`config.mk`:
```
export PLATFORM = asap7
export DESIGN_NAME = crossbar_arbiter_unit
export DESIGN_NICKNAME = d
export VERILOG_FILES = /design/src/rtl/crossbar_arbiter_unit.sv
export SDC_FILE = /design/constraint.sdc
export NUM_CORES = 1
export LEC_CHECK = 0
export ABC_AREA = 1
export BUFFER_PORTS_ARGS = -buffer_cell BUFx2_ASAP7_75t_R
export CORE_ASPECT_RATIO = 0.8
export CORE_MARGIN = 1.5
export CORE_UTILIZATION = 47
export CORNER = BC
export CTS_BUF_LIST = BUFx16f_ASAP7_75t_R
export DETAILED_ROUTE_END_ITERATION = 6
export GPL_TIMING_DRIVEN = 0
export HOLD_SLACK_MARGIN = 12.0
export PLACE_DENSITY = 0.72
export SYNTH_ARGS = -nofsm -noshare
export SYNTH_HDL_FRONTEND = slang
export SYNTH_SLANG_ARGS = --single-unit
```
`constraint.sdc`:
```
# times in ps, capacitances in fF
create_clock -name clk_i -period 190 [get_ports clk_i]
set_input_delay 9.5 -clock clk_i [delete_from_list [all_inputs] [get_ports clk_i]]
set_output_delay 9.5 -clock clk_i [all_outputs]
set_load 10 [all_outputs]
```
`src/rtl/crossbar_arbiter_unit.sv`:
```
// Per-slave packet arbiters for a stream crossbar: each output picks a master
// round-robin and holds it until that master's last beat transfers.
module crossbar_arbiter_unit #(
   parameter int S_DATA_COUNT = 2,
   parameter int M_DATA_COUNT = 3,
   parameter int T_ID___WIDTH = $clog2(S_DATA_COUNT),
   parameter int T_DEST_WIDTH = $clog2(M_DATA_COUNT)
) (
   input  logic                                       clk_i,
   input  logic                                       rst_n_i,
   input  logic [S_DATA_COUNT-1:0][T_DEST_WIDTH-1:0]  s_dest_i,
   input  logic [S_DATA_COUNT-1:0]                    s_last_i,
   input  logic [S_DATA_COUNT-1:0]                    s_valid_i,
   input  logic [M_DATA_COUNT-1:0]                    m_ready_i,
   output logic [M_DATA_COUNT-1:0][T_ID___WIDTH-1:0]  grant_o,
   output logic [M_DATA_COUNT-1:0]                    busy_o
);

   typedef enum logic {
      IDLE   = 1'b0,
      LOCKED = 1'b1
   } state_t;

   function automatic logic [T_ID___WIDTH-1:0] wrap_inc(input logic [T_ID___WIDTH-1:0] x);
      return (x == T_ID___WIDTH'(S_DATA_COUNT - 1)) ? '0 : x + 1'b1;
   endfunction

   for (genvar j = 0; j < M_DATA_COUNT; j++) begin : g_slave
      state_t                  state_q, state_d;
      logic [T_ID___WIDTH-1:0] lock_q, lock_d;
      logic [T_ID___WIDTH-1:0] ptr_q, ptr_d;
      logic [T_ID___WIDTH-1:0] winner, hi_win, lo_win, grant;
      logic                    hi_found, lo_found;
      logic [S_DATA_COUNT-1:0] req;
      logic                    any_req, xfer;

      always_comb begin
         req = '0;
         for (int unsigned i = 0; i < S_DATA_COUNT; i++)
            req[i] = s_valid_i[i] && (s_dest_i[i] == T_DEST_WIDTH'(j));
      end

      // Rotating scan: lowest requester at or above ptr, else lowest below it.
      always_comb begin
         hi_found = 1'b0;
         lo_found = 1'b0;
         hi_win   = '0;
         lo_win   = '0;
         for (int unsigned i = 0; i < S_DATA_COUNT; i++) begin
            if (req[i]) begin
               if (T_ID___WIDTH'(i) >= ptr_q) begin
                  if (!hi_found) begin
                     hi_win   = T_ID___WIDTH'(i);
                     hi_found = 1'b1;
                  end
               end else if (!lo_found) begin
                  lo_win   = T_ID___WIDTH'(i);
                  lo_found = 1'b1;
               end
            end
         end
         winner = hi_found ? hi_win : lo_win;
      end

      assign any_req = |req;
      assign grant   = (state_q == LOCKED || !any_req) ? lock_q : winner;
      assign xfer    = req[grant] && m_ready_i[j];

      always_comb begin
         state_d = state_q;
         lock_d  = lock_q;
         ptr_d   = ptr_q;
         case (state_q)
            IDLE: begin
               if (xfer) begin
                  lock_d = winner;
                  if (s_last_i[winner]) ptr_d = wrap_inc(winner);
                  else                  state_d = LOCKED;
               end
            end
            LOCKED: begin
               if (xfer && s_last_i[lock_q]) begin
                  state_d = IDLE;
                  ptr_d   = wrap_inc(lock_q);
               end
            end
            default: state_d = IDLE;
         endcase
      end

      always_ff @(posedge clk_i or negedge rst_n_i) begin
         if (!rst_n_i) begin
            state_q <= IDLE;
            lock_q  <= '0;
            ptr_q   <= '0;
         end else begin
            state_q <= state_d;
            lock_q  <= lock_d;
            ptr_q   <= ptr_d;
         end
      end

      assign grant_o[j] = grant;
      assign busy_o[j]  = (state_q == LOCKED);
   end

endmodule
```
`asap7_excerpts/config.mk`:
```
# Some lines of asap7/config.mk
# The design's config.mk overrides what is set with ?=.
export DONT_USE_CELLS          = *x1p*_ASAP7* *xp*_ASAP7*
export DONT_USE_CELLS          += SDF* ICG*
export MIN_ROUTING_LAYER       ?= M2
export MIN_CLK_ROUTING_LAYER   ?= M4
export MAX_ROUTING_LAYER       ?= M7
```
`asap7_excerpts/tech.lef`:
```
# Some lines of asap7/lef/asap7_tech_1x_201209.lef
LAYER M1
  TYPE ROUTING ;
  DIRECTION VERTICAL ;
  PITCH 0.036 ;
  WIDTH 0.018 ;
END M1
LAYER M2
  TYPE ROUTING ;
  DIRECTION HORIZONTAL ;
  WIDTH 0.018 ;
  PITCH 0.045 0.036 ;
END M2
LAYER M3
  TYPE ROUTING ;
  DIRECTION VERTICAL ;
  PITCH 0.036 ;
  WIDTH 0.018 ;
END M3
LAYER M4
  TYPE ROUTING ;
  DIRECTION HORIZONTAL ;
  PITCH 0.048 ;
  WIDTH 0.024 ;
END M4
LAYER M5
  TYPE ROUTING ;
  DIRECTION VERTICAL ;
  PITCH 0.048 ;
  WIDTH 0.024 ;
END M5
LAYER M6
  TYPE ROUTING ;
  DIRECTION HORIZONTAL ;
  PITCH 0.064 ;
  WIDTH 0.032 ;
END M6
LAYER M7
  TYPE ROUTING ;
  DIRECTION VERTICAL ;
  PITCH 0.064 ;
  WIDTH 0.032 ;
  TYPE ROUTING ;
  DIRECTION VERTICAL ;
END M7
# Some lines of asap7/lef/asap7sc7p5t_28_R_1x_220121a.lef
SITE asap7sc7p5t
  CLASS CORE ;
  SIZE 0.054 BY 0.270 ;
END asap7sc7p5t
```
`asap7_excerpts/setRC.tcl`:
```
# Some lines of asap7/setRC.tcl
# Resistance in kohm and capacitance in fF, per um of wire. Final timing uses extracted values instead.
set_layer_rc -layer M2 -resistance 4.62311E-02 -capacitance 1.84542E-01
set_layer_rc -layer M3 -resistance 3.63251E-02 -capacitance 1.53955E-01
set_layer_rc -layer M4 -resistance 2.03083E-02 -capacitance 1.89434E-01
set_layer_rc -layer M5 -resistance 1.93005E-02 -capacitance 1.71593E-01
set_layer_rc -layer M6 -resistance 1.18619E-02 -capacitance 1.76146E-01
set_layer_rc -layer M7 -resistance 1.25311E-02 -capacitance 1.47030E-01
set_wire_rc -signal -resistance 3.23151E-02 -capacitance 1.73323E-01
set_wire_rc -clock -resistance 5.13971E-02 -capacitance 1.44549E-01
```
`asap7_excerpts/cells.lib`:
```
/* An excerpt, not the whole library; the values are those that the flow read. Cells: for some kinds
   of gate, the type with the most instances after synthesis of run 1. It also covers part of the
   worst setup path after layout of run 1. Some of that path's arcs have their delay table, with
   only the index points near the path's slews and loads. The other tables are samples, cut to their
   first index points. All files have the units and conditions of the first. Other cells, attributes
   and tables are omitted. */
/* asap7/lib/NLDM/asap7sc7p5t_INVBUF_RVT_FF_nldm_220122.lib.gz */
library (asap7sc7p5t_INVBUF_RVT_FF_nldm_211120) {
  delay_model : table_lookup;
  capacitive_load_unit (1,ff);
  leakage_power_unit : "1pW";
  time_unit : "1ps";
  voltage_unit : "1V";
  nom_temperature : 0;
  nom_voltage : 0.77;
  operating_conditions (PVT_0P77V_0C) {
    process : 1;
    temperature : 0;
    voltage : 0.77;
  }
  lu_table_template (delay_template_7x7_x1) {
    variable_1 : input_net_transition;
    variable_2 : total_output_net_capacitance;
  }
  cell (BUFx3_ASAP7_75t_R) {
    area : 0.08748;
    pin (Y) {
      direction : output;
      function : "A";
      timing () {
        related_pin : "A";
        timing_sense : positive_unate;
        timing_type : combinational;
        cell_fall (delay_template_7x7_x1) {
          index_1 ("10, 20, 40");
          index_2 ("1.44, 2.88");
          values ( \
            "13.7892, 15.4008", \
            "16.8735, 18.4813", \
            "21.4569, 23.1935" \
          );
        }
      }
    }
    pin (A) {
      direction : input;
      capacitance : 0.693513;
      rise_capacitance : 0.693366;
      fall_capacitance : 0.693513;
    }
  }
  cell (INVx1_ASAP7_75t_R) {
    area : 0.04374;
    leakage_power () {
      value : 32.6162;
    }
    pin (Y) {
      direction : output;
      function : "!A";
    }
    pin (A) {
      direction : input;
      capacitance : 0.683716;
      rise_capacitance : 0.683678;
      fall_capacitance : 0.683716;
    }
  }
  cell (INVx2_ASAP7_75t_R) {
    area : 0.05832;
    pin (Y) {
      direction : output;
      function : "!A";
      timing () {
        related_pin : "A";
        timing_sense : negative_unate;
        timing_type : combinational;
        cell_rise (delay_template_7x7_x1) {
          index_1 ("10, 20, 40");
          index_2 ("1.44, 2.88");
          values ( \
            "6.27745, 8.52927", \
            "8.25895, 11.2629", \
            "10.978, 14.9511" \
          );
        }
        cell_fall (delay_template_7x7_x1) {
          index_1 ("10, 20, 40, 80");
          index_2 ("1.44, 2.88");
          values ( \
            "5.5889, 7.70026", \
            "7.02784, 9.84565", \
            "8.81972, 12.6278", \
            "10.8972, 15.9492" \
          );
        }
      }
    }
    pin (A) {
      direction : input;
      capacitance : 1.32045;
      rise_capacitance : 1.31949;
      fall_capacitance : 1.32045;
    }
  }
}
/* asap7/lib/NLDM/asap7sc7p5t_OA_RVT_FF_nldm_211120.lib.gz */
library (asap7sc7p5t_OA_RVT_FF_nldm_211120) {
  lu_table_template (delay_template_7x7_x1) {
    variable_1 : input_net_transition;
    variable_2 : total_output_net_capacitance;
  }
  cell (OAI21x1_ASAP7_75t_R) {
    area : 0.11664;
    leakage_power () {
      value : 91.5746;
    }
    pin (Y) {
      direction : output;
      function : "(!A1 * !A2) + (!B)";
      timing () {
        related_pin : "A2";
        timing_sense : negative_unate;
        timing_type : combinational;
        cell_fall (delay_template_7x7_x1) {
          index_1 ("5, 10, 20");
          index_2 ("0.72, 1.44, 2.88, 5.76");
          values ( \
            "6.1407, 7.62529, 10.5357, 16.291", \
            "7.03989, 8.62288, 11.5487, 17.3292", \
            "8.36556, 10.1542, 13.3661, 19.3591" \
          );
        }
      }
    }
    pin (A1) {
      direction : input;
      capacitance : 1.23921;
      rise_capacitance : 1.23921;
      fall_capacitance : 1.22492;
    }
    pin (A2) {
      direction : input;
      capacitance : 1.07892;
      rise_capacitance : 1.07761;
      fall_capacitance : 1.07892;
    }
    pin (B) {
      direction : input;
      capacitance : 1.37889;
      rise_capacitance : 1.37827;
      fall_capacitance : 1.37889;
    }
  }
}
/* asap7/lib/NLDM/asap7sc7p5t_SIMPLE_RVT_FF_nldm_211120.lib.gz */
library (asap7sc7p5t_SIMPLE_RVT_FF_nldm_250407) {
  lu_table_template (delay_template_7x7) {
    variable_1 : input_net_transition;
    variable_2 : total_output_net_capacitance;
  }
  power_lut_template (power_template_7x7) {
    variable_1 : input_transition_time;
    variable_2 : total_output_net_capacitance;
  }
  cell (NAND2x1_ASAP7_75t_R) {
    area : 0.08748;
    cell_leakage_power : 73.0228;
    leakage_power () {
      value : 73.0228;
    }
    pin (Y) {
      direction : output;
      function : "(!A) + (!B)";
      internal_power () {
        related_pin : "B";
        rise_power (power_template_7x7) {
          index_1 ("5, 10, 20");
          index_2 ("0.72, 1.44, 2.88");
          values ( \
            "0.258992, 0.283162, 0.305277", \
            "0.236216, 0.257186, 0.281577", \
            "0.228164, 0.240709, 0.257539" \
          );
        }
      }
    }
    pin (A) {
      direction : input;
      capacitance : 1.07898;
      rise_capacitance : 1.07898;
      fall_capacitance : 1.04531;
    }
    pin (B) {
      direction : input;
      capacitance : 1.08055;
      rise_capacitance : 1.07894;
      fall_capacitance : 1.08055;
    }
  }
  cell (NAND2x2_ASAP7_75t_R) {
    area : 0.1458;
    pin (Y) {
      direction : output;
      function : "(!A) + (!B)";
      timing () {
        related_pin : "A";
        timing_sense : negative_unate;
        timing_type : combinational;
        cell_rise (delay_template_7x7) {
          index_1 ("5, 10, 20");
          index_2 ("1.44, 2.88");
          values ( \
            "7.70223, 9.71987", \
            "9.34862, 11.3785", \
            "12.2252, 14.6549" \
          );
        }
      }
    }
    pin (A) {
      direction : input;
      capacitance : 2.09909;
      rise_capacitance : 2.09909;
      fall_capacitance : 2.03619;
    }
    pin (B) {
      direction : input;
      capacitance : 2.22176;
      rise_capacitance : 2.21795;
      fall_capacitance : 2.22176;
    }
  }
  cell (NOR2x1_ASAP7_75t_R) {
    area : 0.08748;
    cell_leakage_power : 45.8729;
    leakage_power () {
      value : 45.8729;
    }
    pin (Y) {
      direction : output;
      function : "(!A * !B)";
    }
    pin (A) {
      direction : input;
      capacitance : 1.08944;
      rise_capacitance : 1.05275;
      fall_capacitance : 1.08944;
    }
    pin (B) {
      direction : input;
      capacitance : 1.10419;
      rise_capacitance : 1.10419;
      fall_capacitance : 1.10223;
    }
  }
  cell (NOR3x1_ASAP7_75t_R) {
    area : 0.16038;
    pin (Y) {
      direction : output;
      function : "(!A * !B * !C)";
      timing () {
        related_pin : "A";
        timing_sense : negative_unate;
        timing_type : combinational;
        cell_rise (delay_template_7x7) {
          index_1 ("5, 10, 20");
          index_2 ("0.72, 1.44");
          values ( \
            "6.5491, 8.56408", \
            "7.87921, 9.92119", \
            "9.55968, 12.2477" \
          );
        }
      }
    }
    pin (A) {
      direction : input;
      capacitance : 1.43523;
      rise_capacitance : 1.43523;
      fall_capacitance : 1.43052;
    }
    pin (B) {
      direction : input;
      capacitance : 1.39649;
      rise_capacitance : 1.34722;
      fall_capacitance : 1.39649;
    }
    pin (C) {
      direction : input;
      capacitance : 1.3572;
      rise_capacitance : 1.30257;
      fall_capacitance : 1.3572;
    }
  }
}
/* asap7/lib/NLDM/asap7sc7p5t_SEQ_RVT_FF_nldm_220123.lib */
library (asap7sc7p5t_SEQ_RVT_FF_nldm_220123) {
  lu_table_template (delay_template_7x7) {
    variable_1 : input_net_transition;
    variable_2 : total_output_net_capacitance;
  }
  power_lut_template (passive_power_template_7x1) {
    variable_1 : input_transition_time;
  }
  cell (DFFASRHQNx1_ASAP7_75t_R) {
    area : 0.37908;
    leakage_power () {
      value : 190.671;
    }
    pin (QN) {
      direction : output;
      function : "IQN";
      timing () {
        related_pin : "CLK";
        timing_sense : non_unate;
        timing_type : rising_edge;
        cell_fall (delay_template_7x7) {
          index_1 ("5, 10, 20");
          index_2 ("2.88, 5.76, 11.52");
          values ( \
            "46.7566, 56.3899, 71.9257", \
            "48.2945, 57.9249, 73.4601", \
            "51.0991, 60.73, 76.2625" \
          );
        }
      }
    }
    pin (CLK) {
      direction : input;
      capacitance : 0.503152;
      rise_capacitance : 0.503152;
      fall_capacitance : 0.502958;
      internal_power () {
        when : "(!D * !RESETN * !SETN * !QN)";
        rise_power (passive_power_template_7x1) {
          index_1 ("5, 10");
          values ( \
            "0.3345, 0.32966" \
          );
        }
      }
    }
    pin (D) {
      direction : input;
      capacitance : 0.623429;
      rise_capacitance : 0.623429;
      fall_capacitance : 0.620511;
    }
    pin (RESETN) {
      direction : input;
      capacitance : 0.802909;
      rise_capacitance : 0.802909;
      fall_capacitance : 0.800303;
    }
    pin (SETN) {
      direction : input;
      capacitance : 1.16446;
      rise_capacitance : 1.16211;
      fall_capacitance : 1.16446;
    }
    ff (IQN,IQNN) {
      clear : "!SETN";
      clocked_on : "CLK";
      next_state : "!D";
      preset : "!RESETN";
    }
  }
}
```
After elaboration in Yosys (flattened, before gate mapping):

Index checks and enable logic that the tools add are counted.

* input port bits: 13
* register bits after elaboration: 9
* output and inout port bits: 6
* word-level logic and storage cells: 141

* equality and inequality tests: 13
* bitwise logic cells: 3
* $add $sub $neg: 6
* reduce and logical (&&, ||, !) cells: 29
* muxes and demuxes: 69
* order comparisons: 12

Operators by type and width (number)
* $mux W1: 63
* $lt A1 B2 Y1 const B: 9
* $logic_and A1 B1 Y1: 12
* $ne A2 B2 Y1 const B: 6
* $pmux W1 S2: 6
* $reduce_and A3 Y1: 3
* $add A1 B1 Y1 const B: 6
* $ne A2 B1 Y1 const B: 3
* $reduce_and A2 Y1: 3
* $reduce_or A2 Y1: 3
* $eq A2 B1 Y1 const B: 2
* $eq A2 B2 Y1 const B: 2
* $logic_not A2 Y1: 2
* $ge A1 B1 Y1 const A: 3
* $logic_not A1 Y1: 3
* $logic_or A1 B1 Y1: 3
* $not A1 Y1: 3

Depth between registers and ports, before layout:

Gate-level depths: netlist of run 1.

* depth after elaboration: 13
* mapped depth: 11
* gate-level depth less buffers: 10

Worst setup path before layout of run 1:

No wires, ideal clock.

* path type: register -> register
* start: register g_slave[1].state_q
* end: register g_slave[1].ptr_q
* data required time: 175.1 ps
* setup slack: 0.7 ps
* path buffers: 1
* data arrival time: 174.5 ps
* stages on the path, launching flop included: 12
* setup time: 14.9 ps
* period minus slack after synthesis: 189.3 ps
* cells stage by stage: DFFASRHQNx1 BUFx4f NOR2x1 INVx1 OAI21x1 INVx1 NAND2x2 OAI21x1 NOR2x1 AOI21x1 NAND2x1 NAND2x2

* cells in the longest elaborated chain, start to end: 8
* elaborated cells between the ends (all ways): 12
* those cells by class: eq/ne: 3; mux: 4; bitwise: 1; reduce/logical: 4

RTL lines
* start, declared: line 29 `state_t state_q, state_d;`
* start signal, assigned: line 97 `state_q <= state_d;`
* $logic_or A1 B1 Y1 *: line 66 `assign grant = (state_q == LOCKED || !any_req) ? lock_q : winner;`
* $mux W1 *: line 66
* via g_slave[1].grant: line 32 `logic [T_ID___WIDTH-1:0] winner, hi_win, lo_win, grant;`
* $mux W1 (implied by the code) * (2 in series): line 67 `assign xfer = req[grant] && m_ready_i[j];`
* $logic_and A1 B1 Y1 *: line 67
* $logic_and A1 B1 Y1: line 82 `if (xfer && s_last_i[lock_q]) begin`
* $ne A2 B1 Y1 (no line)
* $reduce_and A3 Y1 (no line) *
* end signal, assigned: line 99 `ptr_q <= ptr_d;`
* end, declared: line 31 `logic [T_ID___WIDTH-1:0] ptr_q, ptr_d;`

Mark *: on every way through the listed nets, which the timed path passes. The rest lies on a longest branch. The select of a mux whose other input is x is not followed.
A chain may end at the register's enable or synchronous reset.

Worst setup path in the final report of run 1:

* start: register g_slave[1].lock_q
* end: register g_slave[1].ptr_q

* cells in the longest elaborated chain, start to end: 7
* elaborated cells between the ends (all ways): 14
* those cells by class: add/sub: 1; eq/ne: 2; mux: 8; reduce/logical: 3

RTL lines
* start, declared: line 30 `logic [T_ID___WIDTH-1:0] lock_q, lock_d;`
* start signal, assigned: line 98 `lock_q <= lock_d;`
* $mux W1 *: line 66
* via g_slave[1].grant: line 32
* $mux W1 (implied by the code) * (2 in series): line 67
* $logic_and A1 B1 Y1 *: line 67
* $logic_and A1 B1 Y1: line 82
* $ne A2 B1 Y1 (no line)
* $reduce_and A3 Y1 (no line) *

Marks and branches as above.

The excerpt's cells in the synthesized netlist of run 1:

Cells by type
* INVx1: number 23, area 1.006 um^2
* NAND2x1: number 16, area 1.400 um^2
* OAI21x1: number 12, area 1.400 um^2
* NOR2x1: number 11, area 0.962 um^2
* DFFASRHQNx1: number 9, area 3.412 um^2
* INVx2: number 6, area 0.350 um^2
* NAND2x2: number 5, area 0.729 um^2
* NOR3x1: number 4, area 0.642 um^2
* BUFx3: number 1, area 0.087 um^2
* types not in the excerpt (15): number 48, area 5.613 um^2
* all cells: number 135, area 15.601 um^2

Worst setup path after layout of run 1, arc by arc:

Extracted parasitics: loads include the wires, and delays are computed at the effective capacitance, not at the whole load.

* path type: register -> register
* launch clock arrival: 26.2 ps

Arcs
* DFFASRHQNx1: arc CLK to QN, edges rise to fall, wire delay to the input 0.0 ps, input slew 5.8 ps, load capacitance 4.46 fF, arc delay 51.9 ps, arrival at the output 78.1 ps
* INVx2: arc A to Y, edges fall to rise, wire delay to the input 0.8 ps, input slew 36.8 ps, load capacitance 2.53 fF, arc delay 13.4 ps, arrival at the output 92.3 ps
* OAI21x1: arc B to Y, edges rise to fall, wire delay to the input 0.2 ps, input slew 16.4 ps, load capacitance 1.15 fF, arc delay 10.1 ps, arrival at the output 102.5 ps
* OAI21x1: arc A2 to Y, edges fall to rise, wire delay to the input 0.1 ps, input slew 11.9 ps, load capacitance 2.56 fF, arc delay 14.0 ps, arrival at the output 116.5 ps
* INVx2: arc A to Y, edges rise to fall, wire delay to the input 0.2 ps, input slew 22.4 ps, load capacitance 2.30 fF, arc delay 8.8 ps, arrival at the output 125.6 ps
* NAND2x2: arc A to Y, edges fall to rise, wire delay to the input 0.3 ps, input slew 11.4 ps, load capacitance 1.91 fF, arc delay 10.4 ps, arrival at the output 136.3 ps
* OAI21x1: arc A2 to Y, edges rise to fall, wire delay to the input 0.1 ps, input slew 11.6 ps, load capacitance 4.35 fF, arc delay 14.7 ps, arrival at the output 151.1 ps
* BUFx3: arc A to Y, edges fall to fall, wire delay to the input 0.3 ps, input slew 25.1 ps, load capacitance 2.17 fF, arc delay 18.8 ps, arrival at the output 170.2 ps
* NOR3x1: arc A to Y, edges fall to rise, wire delay to the input 0.2 ps, input slew 7.7 ps, load capacitance 1.15 fF, arc delay 8.4 ps, arrival at the output 178.8 ps
* OAI21x1: arc A2 to Y, edges rise to fall, wire delay to the input 0.1 ps, input slew 13.7 ps, load capacitance 2.16 fF, arc delay 10.6 ps, arrival at the output 189.5 ps
* NAND2x2: arc A to Y, edges fall to rise, wire delay to the input 0.2 ps, input slew 14.9 ps, load capacitance 0.68 fF, arc delay 9.6 ps, arrival at the output 199.3 ps

* data arrival time: 199.3 ps
* data required time: 202.7 ps
* setup slack: 3.4 ps

==> results of run 1 <==
stage by stage:
step	util, %	total power [mW]	instance area, um^2	setup TNS [ps]
final	64.6	0.861	20.2	0
after floorplan	-	0.579	16.0	0
after detailed placement	58.6	0.647	18.3	-9.43
after global placement	58.6	0.642	18.3	-7.54
after global routing	64.6	0.887	20.2	-3.56
after CTS	63.1	0.845	19.7	-7.61
sequential cells by signal, indices dropped and copies added (netlist names):
name / count
g_slave.lock_q: 3
g_slave.state_q: 3
g_slave.ptr_q: 3
final timing paths:
kind	end
setup / recovery	g_slave[1].ptr_q
hold / removal	g_slave[2].lock_q
setup reg to reg	g_slave[1].ptr_q
hold reg to reg	g_slave[2].ptr_q
max in group asynchronous	g_slave[1].ptr_q
min in group clk_i	g_slave[2].ptr_q
cell type report:
cell class / instances / area share [%]
tie cells: 9 / 1.95
flip-flops and latches: 9 / 16.9
clock inverters: 1 / 0.217
plain buffers: 9 / 3.76
well taps: 36 / 5.20
multi-input cells: 86 / 49.6
inverters: 30 / 7.37
clock buffers: 3 / 4.77
repair buffers: 27 / 10.3
critical path, delay by kind of cell, from the launching register on:
kind	cells	cell delay [ps]
DFF	1	52
AOI/OAI and AO/OA	4	49
buffers and inverters	3	41
and+or+nand+nor	3	28
synth_stat cells (all sizes together):
| cell | n |
|---|---|
| INV | 30 |
| NAND2 | 21 |
| NOR2 | 14 |
| OAI21 | 12 |
| BUF | 9 |
| DFFASRHQN | 9 |
| AOI21 | 7 |
| AO21 | 6 |
| NAND3 | 5 |
| NOR3 | 5 |
| OA21 | 5 |
| AND2 | 3 |
| AOI211 | 3 |
| OR2 | 3 |
| AND3 | 2 |
| TIEHI | 1 |
power groups by stage:
| stage | sequential (mW) | clock [mW] | combinational, mW |
|---|---|---|---|
| global route | 0.160 | 0.184 | 0.543 |
| global placement | 0.157 | 0 | 0.485 |
| floorplan | 0.153 | 0 | 0.426 |
| finish | 0.157 | 0.181 | 0.523 |
| CTS | 0.158 | 0.182 | 0.505 |
| detailed placement | 0.157 | 0 | 0.490 |
cells by family after synthesis:
family | Yosys count | synth area share [%]
flip-flops | 9 | 21.9
AND/OR/NAND/NOR | 53 | 39.9
buffers and inverters | 39 | 13.7
other | 1 | 0.280
AO/OA/AOI/OAI | 33 | 24.2
routing by layer:
metal | vias up | routed length [um] | global-route usage [%] | part of all wire [%]
M7 | - | 0 | 0 | 0
M6 | 0 | 0 | 0 | 0
M5 | 0 | 10 | 1.70 | 3.7
M4 | 8 | 17 | 0.904 | 6.3
M3 | 39 | 131 | 9.17 | 49
M2 | 599 | 109 | 10.6 | 41
M1 | 478 | - | - | -
repair_timing:
action,in CTS,in global routing
setup buffers,1,5
resized for setup,4,3
endpoints found under the setup margin,4,4
hold buffers,3,0
pin swaps,5,3
endpoints found under the hold margin,9,0
==> summary.md, run 1 <==
| Metric | Value |
|---|---|
| Outcome | complete, no violations |
| CTS tree | built |
| CTS H-tree lvls | 1 |
| Final Cycle Share | 98.2% |
| Top-area cell type share of the netlist area | 21.9% |
| Area grow syn2layout | 29.3% |
| Proportion of layout cells with a drive suffix above 1 | 41.4% |
| Root Buffer | BUFx16f |
| ANT nets after route | 0 |
| Fin nets | 188 |
| Vias in the first global route | 1083 |
| Area leader, netlist | DFFASRHQNx1 |
| Total GRT Usage | 4.60% |
| Fillers | 186 |
| Die X | 9.44 um |
| Synth Register Bits | 9 |
| Hold WS | 18.2 ps |
| R2R cell count | 10 |
| Drt wl/cell | 1.28 um |
| Final hold vios | 0 |
| CP Class | reg2reg |
| Post-DP HPWL | 230 um |
| Slowest stage delay, CP | 52 ps |
| Clk slew on worst S/H paths | 6 ps |
| Via/cell ratio | 5.35 |
| RSZ-0062 raised after global routing | true |
| Worst skew pair latency | 26 ps |
| Placed Instances | 197 |
| Multi-input gate area | 10.0 um^2 |
| Crit path max-delay cell type | DFFASRHQNx1 |
| Crit path required time | 203 ps |
| 1st-pass router iterations | 2 |
| Synth top area cells | DFFASRHQNx1 22%, NAND2x1 9.0%, OAI21x1 9.0% |
| Critical Path Start | g_slave[1].lock_q |
| HP Class | in2async |
| Most frequent cells in the layout | 26 x BUFx2, 20 x INVx1, 16 x NAND2x1 |
| Mean Syn Cell Area | 0.116 um^2 |
| Non-Filler Instances | 210 |
| Mapped Cells | 135 |
| Commonest non-fill, non-tap cell in the layout | BUFx2 |
| Vert. Die Dim | 8.15 um |
| I/O pin total | 19 |
| # rows | 18 |
| 1st-iter DRT viols | 3 |
| YS warnings | 1 |
| Initial Utilization | 50.0% |
| Seq/Total Area, Yosys | 21.9% |
| CTS sink count | 9 |
| Combinational Power Share | 60.7% |
| Synth unique cells | 24 |
| Psw | 391 uW |
| Max-cap viol count | 0 |
| Clock power frac | 21.1% |
| Max Root-Sink Buffers | 2 |
| RR Startpoint | g_slave[1].lock_q |
| Worst Setup Slack, final | 3.37 ps |
| First-pass GRT wire length | 474 um |
| Port bufs | 18 |
| Max Fclk | 5.36 GHz |
| Cell chain of the critical path | INVx2, OAI21x1, OAI21x1, INVx2, NAND2x2, OAI21x1, BUFx3, NOR3x1, OAI21x1, NAND2x2 |
| Core area | 31.2 um^2 |
| DRT Wirelength | 269 um |
| DRC | 0 |
| Seq pwr share | 18.2% |
| Sw Share | 45.4% |
| Slew HR | 86.7% |
| Worst Path Arrival | 199 ps |
| Maximum vdd drop | 10.6 mV |
| Largest net degree at the start of global routing | 10 |
| Worst Path Max Fanout | 4 |
| Slew Limit Fails | 0 |
| Crit. End Element | flip-flop |
| Crit path top cell by count | OAI21x1 |
| Int Pwr | 470 uW |
| Startpoint Class | flip-flop |
| Flip-flop and latch area | 3.41 um^2 |
| Die area | 77.0 um^2 |
| # diodes | 0 |
| Period minus WS final | 187 ps |
| TritonCTS Buffers | 3 |
| GPL Wtd Cong | 0.491 |
| Vias post-DR | 1124 |
| Worst reg2reg setup slack | 3 ps |
| Global route total overflow | 0 |
| Leakage power | 11.4 nW |
| Synthesized cell area | 15.6 um^2 |
| Worst slack, placed | -9.43 ps |
| Clk_skew | 0.824 ps |
| P per Cell Area | 42700 nW/um^2 |
| Least-Margin Pin Slew | 42.6 ps |
| Final setup fails | 0 |
Note: power is estimated with default switching activity, not from simulation.
==> inputs of run 2 (changes only) <==
--- a/config.mk
+++ b/config.mk
@@ -12,6 +12,7 @@
 export CORE_UTILIZATION = 47
 export CORNER = BC
 export CTS_BUF_LIST = BUFx16f_ASAP7_75t_R
+export CTS_CLUSTER_DIAMETER = 15
 export DETAILED_ROUTE_END_ITERATION = 6
 export GPL_TIMING_DRIVEN = 0
 export HOLD_SLACK_MARGIN = 12.0
==> constraint.sdc (replaced) <==
# times in ps, capacitances in fF
create_clock -name clk_i -period 190 [get_ports clk_i]
set_input_delay 38 -clock clk_i [delete_from_list [all_inputs] [get_ports clk_i]]
set_output_delay 38 -clock clk_i [all_outputs]
set_load 10 [all_outputs]
==> summary.md, run 2 (synthesized netlist as in run 1, its figures left out) <==
| Metric | Value |
|---|---|
| CTS sink count | 9 (unchanged) |
| CTS H-tree lvls | 1 (unchanged) |
| Fin nets | 196 (was 188) |
| Worst skew pair latency | 26 ps (about the same) |
| Final Cycle Share | 106% (was 98.2%) |
| Crit path required time | 152 ps (was 203 ps) |
| # diodes | 0 (unchanged) |
| FF-to-FF End | g_slave[1].ptr_q (unchanged) |
| Slew Limit Fails | 0 (unchanged) |
| Worst reg2reg setup slack | -4 ps (was 3 ps) |
| RR Startpoint | g_slave[1].lock_q (unchanged) |
| Worst slack, placed | -29.3 ps (was -9.43 ps) |
| Max Fclk | 4.98 GHz (was 5.36 GHz) |
| Non-Filler Instances | 218 (was 210) |
| DRT Wirelength | 291 um (was 269 um) |
| Clk slew on worst S/H paths | 6 ps (about the same) |
| CTS tree | built (unchanged) |
| GPL Wtd Cong | 0.491 (unchanged) |
| DRC | 0 (unchanged) |
| Drt wl/cell | 1.33 um (was 1.28 um) |
| Proportion of layout cells with a drive suffix above 1 | 45.1% (was 41.4%) |
| Area grow syn2layout | 37.7% (was 29.3%) |
| Worst Path Arrival | 163 ps (was 199 ps) |
| Worst Path Max Fanout | 4 (unchanged) |
| Total GRT Usage | 4.79% (was 4.60%) |
| Slew HR | 86.6% (was 86.7%) |
| P per Cell Area | 43400 nW/um^2 (was 42700 nW/um^2) |
| Largest net degree at the start of global routing | 10 (unchanged) |
| DP Area | 18.3 um^2 (unchanged) |
| Commonest non-fill, non-tap cell in the layout | BUFx3 (was BUFx2) |
| Crit. End Element | output pin (was flip-flop) |
| 1st-iter DRT viols | 14 (was 3) |
| Placed Instances | 197 (unchanged) |
| Final setup fails | 3 (was 0) |
| Critical Path Start | g_slave[1].lock_q (unchanged) |
| Cell chain of the critical path | INVx2, OAI21x1, OAI21x1, INVx2, NAND2x2, BUFx3, BUFx6f (was INVx2, OAI21x1, OAI21x1, INVx2, NAND2x2, OAI21x1, BUFx3, NOR3x1, OAI21x1, NAND2x2) |
| ANT nets after route | 0 (unchanged) |
| Vias post-DR | 1157 (was 1124) |
| Die X | 9.44 um (unchanged) |
| Crit path max-delay cell type | DFFASRHQNx1 (unchanged) |
| Post-layout instance area | 21.5 um^2 (was 20.2 um^2) |
| Least-Margin Pin Slew | 42.8 ps (was 42.6 ps) |
| Outcome | complete, but fails checks (was complete, no violations) |
| Via/cell ratio | 5.31 (was 5.35) |
| Final hold vios | 0 (unchanged) |
| Worst Setup Slack, final | -10.8 ps (was 3.37 ps) |
| Most frequent cells in the layout | 23 x BUFx3, 20 x INVx1, 15 x NAND2x1, 15 x BUFx2, 12 x OAI21x1 (was 26 x BUFx2, 20 x INVx1, 16 x NAND2x1) |
| Global route total overflow | 0 (unchanged) |
| Vert. Die Dim | 8.15 um (unchanged) |
| 1st-pass router iterations | 2 (unchanged) |
| Root Buffer | BUFx16f (unchanged) |
| Post-DP HPWL | 230 um (unchanged) |
| First-pass GRT wire length | 493 um (was 474 um) |
| Maximum vdd drop | 11.7 mV (was 10.6 mV) |
| Top Registers | g_slave.lock_q x3, g_slave.ptr_q x3, g_slave.state_q x3 (unchanged) |
| Total power | 932 uW (was 861 uW) |
| R2R cell count | 10 (unchanged) |
| Die area | 77.0 um^2 (unchanged) |
| RSZ-0062 raised after global routing | true (unchanged) |
| End point of the critical path | grant_o[1] (was g_slave[1].ptr_q) |
| CP Class | reg2out (was reg2reg) |
| Vias in the first global route | 1130 (was 1083) |
| Initial Utilization | 50.0% (unchanged) |
| Port bufs | 18 (unchanged) |
| Core area | 31.2 um^2 (unchanged) |
| Max Root-Sink Buffers | 2 (unchanged) |
| Max-cap viol count | 0 (unchanged) |
| Clk_skew | 0.820 ps (was 0.824 ps) |
| Period minus WS final | 201 ps (was 187 ps) |
| CTS Hold Bufs | 0 (was 3) |
| Slowest stage delay, CP | 52 ps (about the same) |
| HP Class | in2async (unchanged) |
| Startpoint Class | flip-flop (unchanged) |
| I/O pin total | 19 (unchanged) |
| Failing checks | setup timing |
| TritonCTS Buffers | 3 (unchanged) |
| # rows | 18 (unchanged) |
| Leakage power | 12.7 nW (was 11.4 nW) |
run 2: cell types whose count changed in the layout (fill, tap and decap cells not counted), sizes merged:
cell	change
BUF	+8
run 2: metrics by stage:
stage               setup TNS [ps]  hold WS (ps)  util [%]
finish                       -17.3          12.3      68.8
global route                 -34.4          13.0      68.8
CTS                          -37.2          12.2      64.6
detailed placement            -150          43.1      58.6
global placement              -128          43.0      58.6
floorplan                        0          21.1         -
run 2: layer usage:
layer  routed length [um]  GRT usage (%)  vias to the layer above
M2                    115           10.6                      615
M5                      9           1.59                        0
M3                    148           10.0                       41
M6                      0              0                        0
M1                      -              -                      493
M4                     18          0.904                        8
M7                      0              0                        -
run 2: worst min-delay path by stage:
stage | start | to | cells after the start
after floorplan | rst_n_i | g_slave[0].lock_q | 0
after global placement | rst_n_i | g_slave[2].ptr_q | 1
after detailed placement | rst_n_i | g_slave[2].ptr_q | 1
after CTS | rst_n_i | g_slave[2].lock_q | 1
after global routing | rst_n_i | g_slave[1].lock_q | 1
final | rst_n_i | g_slave[0].ptr_q | 1
run 2: final cells by class:
cell class | instances | area (um^2)
sequential | 9 | 3.41
inverter | 30 | 1.50
tap | 36 | 1.05
clock buffer | 3 | 0.962
timing repair buffer | 36 | 3.22
fill | 187 | 9.75
multi-input combinational | 86 | 10.2
clock inverter | 1 | 0.0437
tie | 9 | 0.394
buffer | 8 | 0.700
run 2: what timing repair did:
item	4_1_cts	5_1_grt
setup buffers	7	11
hold endpoints to repair	0	0
gates cloned	0	0
pin swaps	6	8
resized for setup	13	10
endpoints found under the setup margin	5	7
run 2: power by group:
part / total, mW / switching [mW] / internal, mW
clock: 0.181 / 0.0368 / 0.145
sequential: 0.154 / 0.0286 / 0.125
combinational: 0.597 / 0.341 / 0.256
run 2: critical path, delay by kind of cell (launching register included):
family	cells	cell delay, ps
compound gates	2	23
buf+inv	4	50
flops	1	52
simple gates	1	9
==> inputs of run 3 (changes only) <==
--- a/config.mk
+++ b/config.mk
@@ -11,12 +11,12 @@
 export CORE_MARGIN = 1.5
 export CORE_UTILIZATION = 47
 export CORNER = BC
-export CTS_BUF_LIST = BUFx16f_ASAP7_75t_R
 export CTS_CLUSTER_DIAMETER = 15
 export DETAILED_ROUTE_END_ITERATION = 6
 export GPL_TIMING_DRIVEN = 0
 export HOLD_SLACK_MARGIN = 12.0
 export PLACE_DENSITY = 0.72
+export SLEW_MARGIN = 10
 export SYNTH_ARGS = -nofsm -noshare
 export SYNTH_HDL_FRONTEND = slang
 export SYNTH_SLANG_ARGS = --single-unit
==> summary.md, run 3 (synthesized netlist as in run 1, its figures left out) <==
| Metric | Value |
|---|---|
| Drt wl/cell | 1.26 um (was 1.33 um) |
| Clk slew on worst S/H paths | 12 ps (was 6 ps) |
| Final hold vios | 0 (unchanged) |
| # rows | 18 (unchanged) |
| Commonest non-fill, non-tap cell in the layout | BUFx2 (was BUFx3) |
| I/O pin total | 19 (unchanged) |
| Multi-input gate area | 10.0 um^2 (was 10.2 um^2) |
| DRT Wirelength | 273 um (was 291 um) |
| Crit path required time | 152 ps (about the same) |
| HP Class | in2async (unchanged) |
| Die area | 77.0 um^2 (unchanged) |
| Final setup fails | 3 (unchanged) |
| Crit path max-delay cell type | DFFASRHQNx1 (unchanged) |
| Outcome | complete, but fails checks (unchanged) |
| CTS sink count | 9 (unchanged) |
| Flip-flop and latch area | 3.41 um^2 (unchanged) |
| DRC | 0 (unchanged) |
| CP Class | reg2out (unchanged) |
| Most frequent cells in the layout | 22 x BUFx2, 19 x INVx1, 18 x BUFx3 (was 23 x BUFx3, 20 x INVx1, 15 x NAND2x1, 15 x BUFx2, 12 x OAI21x1) |
| Hold WS | 18.2 ps (was 12.3 ps) |
| Max Root-Sink Buffers | 2 (unchanged) |
| Cell chain of the critical path | INVx2, OAI21x1, OAI21x1, INVx2, NAND2x2, BUFx3, BUFx6f (unchanged) |
| Crit. End Element | output pin (unchanged) |
| Global route total overflow | 0 (unchanged) |
| Via/cell ratio | 5.34 (was 5.31) |
| Least-Margin Pin Slew | 42.7 ps (was 42.8 ps) |
| Worst Setup Slack, final | -13.1 ps (was -10.8 ps) |
| Leakage power | 11.5 nW (was 12.7 nW) |
| Non-Filler Instances | 216 (was 218) |
| RSZ-0062 raised after global routing | true (unchanged) |
| TritonCTS Buffers | 3 (unchanged) |
| Final core utilization | 65.2% (was 68.8%) |
| Fillers | 193 (was 187) |
| Total GRT Usage | 4.65% (was 4.79%) |
| Worst Path Arrival | 165 ps (was 163 ps) |
| # diodes | 0 (unchanged) |
| Area grow syn2layout | 30.6% (was 37.7%) |
| Post-DP HPWL | 230 um (unchanged) |
| M3 routed WL | 133 um (was 148 um) |
| CTS tree | built (unchanged) |
| Slowest stage delay, CP | 53 ps (was 52 ps) |
| CTS H-tree lvls | 1 (unchanged) |
| Initial Utilization | 50.0% (unchanged) |
| Worst skew pair latency | 28 ps (was 26 ps) |
| Final Cycle Share | 107% (was 106%) |
| Largest net degree at the start of global routing | 10 (unchanged) |
| Setup_tns | -25.4 ps (was -17.3 ps) |
| Max Fclk | 4.92 GHz (was 4.98 GHz) |
| Worst Path Max Fanout | 4 (unchanged) |
| First-pass GRT wire length | 480 um (was 493 um) |
| R2R cell count | 10 (unchanged) |
| Vias post-DR | 1153 (was 1157) |
| Clk_skew | 1.34 ps (was 0.820 ps) |
| Routed M2 length | 111 um (was 115 um) |
| Period minus WS final | 203 ps (was 201 ps) |
| Vert. Die Dim | 8.15 um (unchanged) |
| CP delay by family, top | flip-flops (unchanged) |
| Maximum vdd drop | 8.07 mV (was 11.7 mV) |
| M4 WL | 19 um (was 18 um) |
| Failing checks | setup timing (unchanged) |
| Port bufs | 18 (unchanged) |
| Vias in the first global route | 1123 (was 1130) |
| Fin nets | 194 (was 196) |
| Die X | 9.44 um (unchanged) |
| P per Cell Area | 38700 nW/um^2 (was 43400 nW/um^2) |
| Slew Limit Fails | 0 (unchanged) |
| Placed Instances | 197 (unchanged) |
| Root Buffer | BUFx2 (was BUFx16f) |
| Core area | 31.2 um^2 (unchanged) |
| Uppermost layer routed | M5 (unchanged) |
| Proportion of layout cells with a drive suffix above 1 | 43.9% (was 45.1%) |
| Max-cap viol count | 0 (unchanged) |
| 1st-iter DRT viols | 13 (was 14) |
| 1st-pass router iterations | 2 (unchanged) |
| GPL Wtd Cong | 0.491 (unchanged) |
| WP depth | 7 (unchanged) |
| Top Registers | g_slave.lock_q x3, g_slave.ptr_q x3, g_slave.state_q x3 (unchanged) |
| ANT nets after route | 0 (unchanged) |
| Slew HR | 86.7% (was 86.6%) |
| Crit path buffers/inverters | 4 (unchanged) |
| Startpoint Class | flip-flop (unchanged) |
| Total power | 787 uW (was 932 uW) |
## run 3: cell types whose count changed in the layout (fill, tap and decap cells not counted)
cell / before / now
BUFx2: 15 / 22
BUFx3: 23 / 18
BUFx16f: 3 / 0
BUFx4f: 2 / 1
BUFx6f: 4 / 5
INVx1: 20 / 19
INVx2: 9 / 10
INVx3: 2 / 1
NAND2x1: 15 / 16
NAND2x2: 6 / 5
NAND3x1: 2 / 3
NAND3x2: 3 / 2
## run 3: per-layer routing
metal	vias to the layer above	global-route usage, %
M1	490	-
M2	608	10.7
M3	47	9.25
M4	8	0.744
M5	0	1.92
M6	0	0
M7	-	0
## run 3: what timing repair did
action / in CTS / in global routing
pin swaps: 10 / 5
gates cloned: 0 / 0
gates resized for setup: 15 / 3
hold buffers: 1 / 0
setup buffers: 7 / 8
setup endpoints to repair: 6 / 4
hold endpoints to repair: 9 / 0
## run 3: final cells by class
| cell class | count | area share (%) |
|---|---|---|
| multi-input cells | 86 | 49.1 |
| flip-flops and latches | 9 | 16.8 |
| repair buffers | 34 | 14.6 |
| inverters | 30 | 7.30 |
| well taps | 36 | 5.15 |
| plain buffers | 8 | 3.72 |
| tie cells | 9 | 1.93 |
| clock buffers | 4 | 1.43 |
## run 3: through the flow
step / worst slack (ps) / cell area, um^2
finish: -13.1 / 20.4
global route: -19.2 / 20.4
CTS: -18.0 / 19.6
detailed placement: -29.3 / 18.3
global placement: -27.6 / 18.3
floorplan: 0.653 / 16.0
## run 3: worst paths after layout
path / end / slack (ps) / startpoint
max in group asynchronous: g_slave[1].ptr_q / 160 / rst_n_i
setup reg to reg: g_slave[1].ptr_q / -2 / g_slave[1].lock_q
min in group clk_i: g_slave[2].ptr_q / 44 / m_ready_i[2]
hold / removal: g_slave[2].ptr_q / 18 / rst_n_i
hold reg to reg: g_slave[2].ptr_q / 48 / g_slave[2].ptr_q
setup / recovery: grant_o[1] / -13 / g_slave[1].lock_q
## run 3: power by group
| part | switching [mW] | total [mW] | leakage [nW] | internal (mW) |
|---|---|---|---|---|
| sequential | 0.0293 | 0.153 | 1.06 | 0.124 |
| combinational | 0.335 | 0.583 | 10.3 | 0.248 |
| clock | 0.0230 | 0.0508 | 0.174 | 0.0278 |
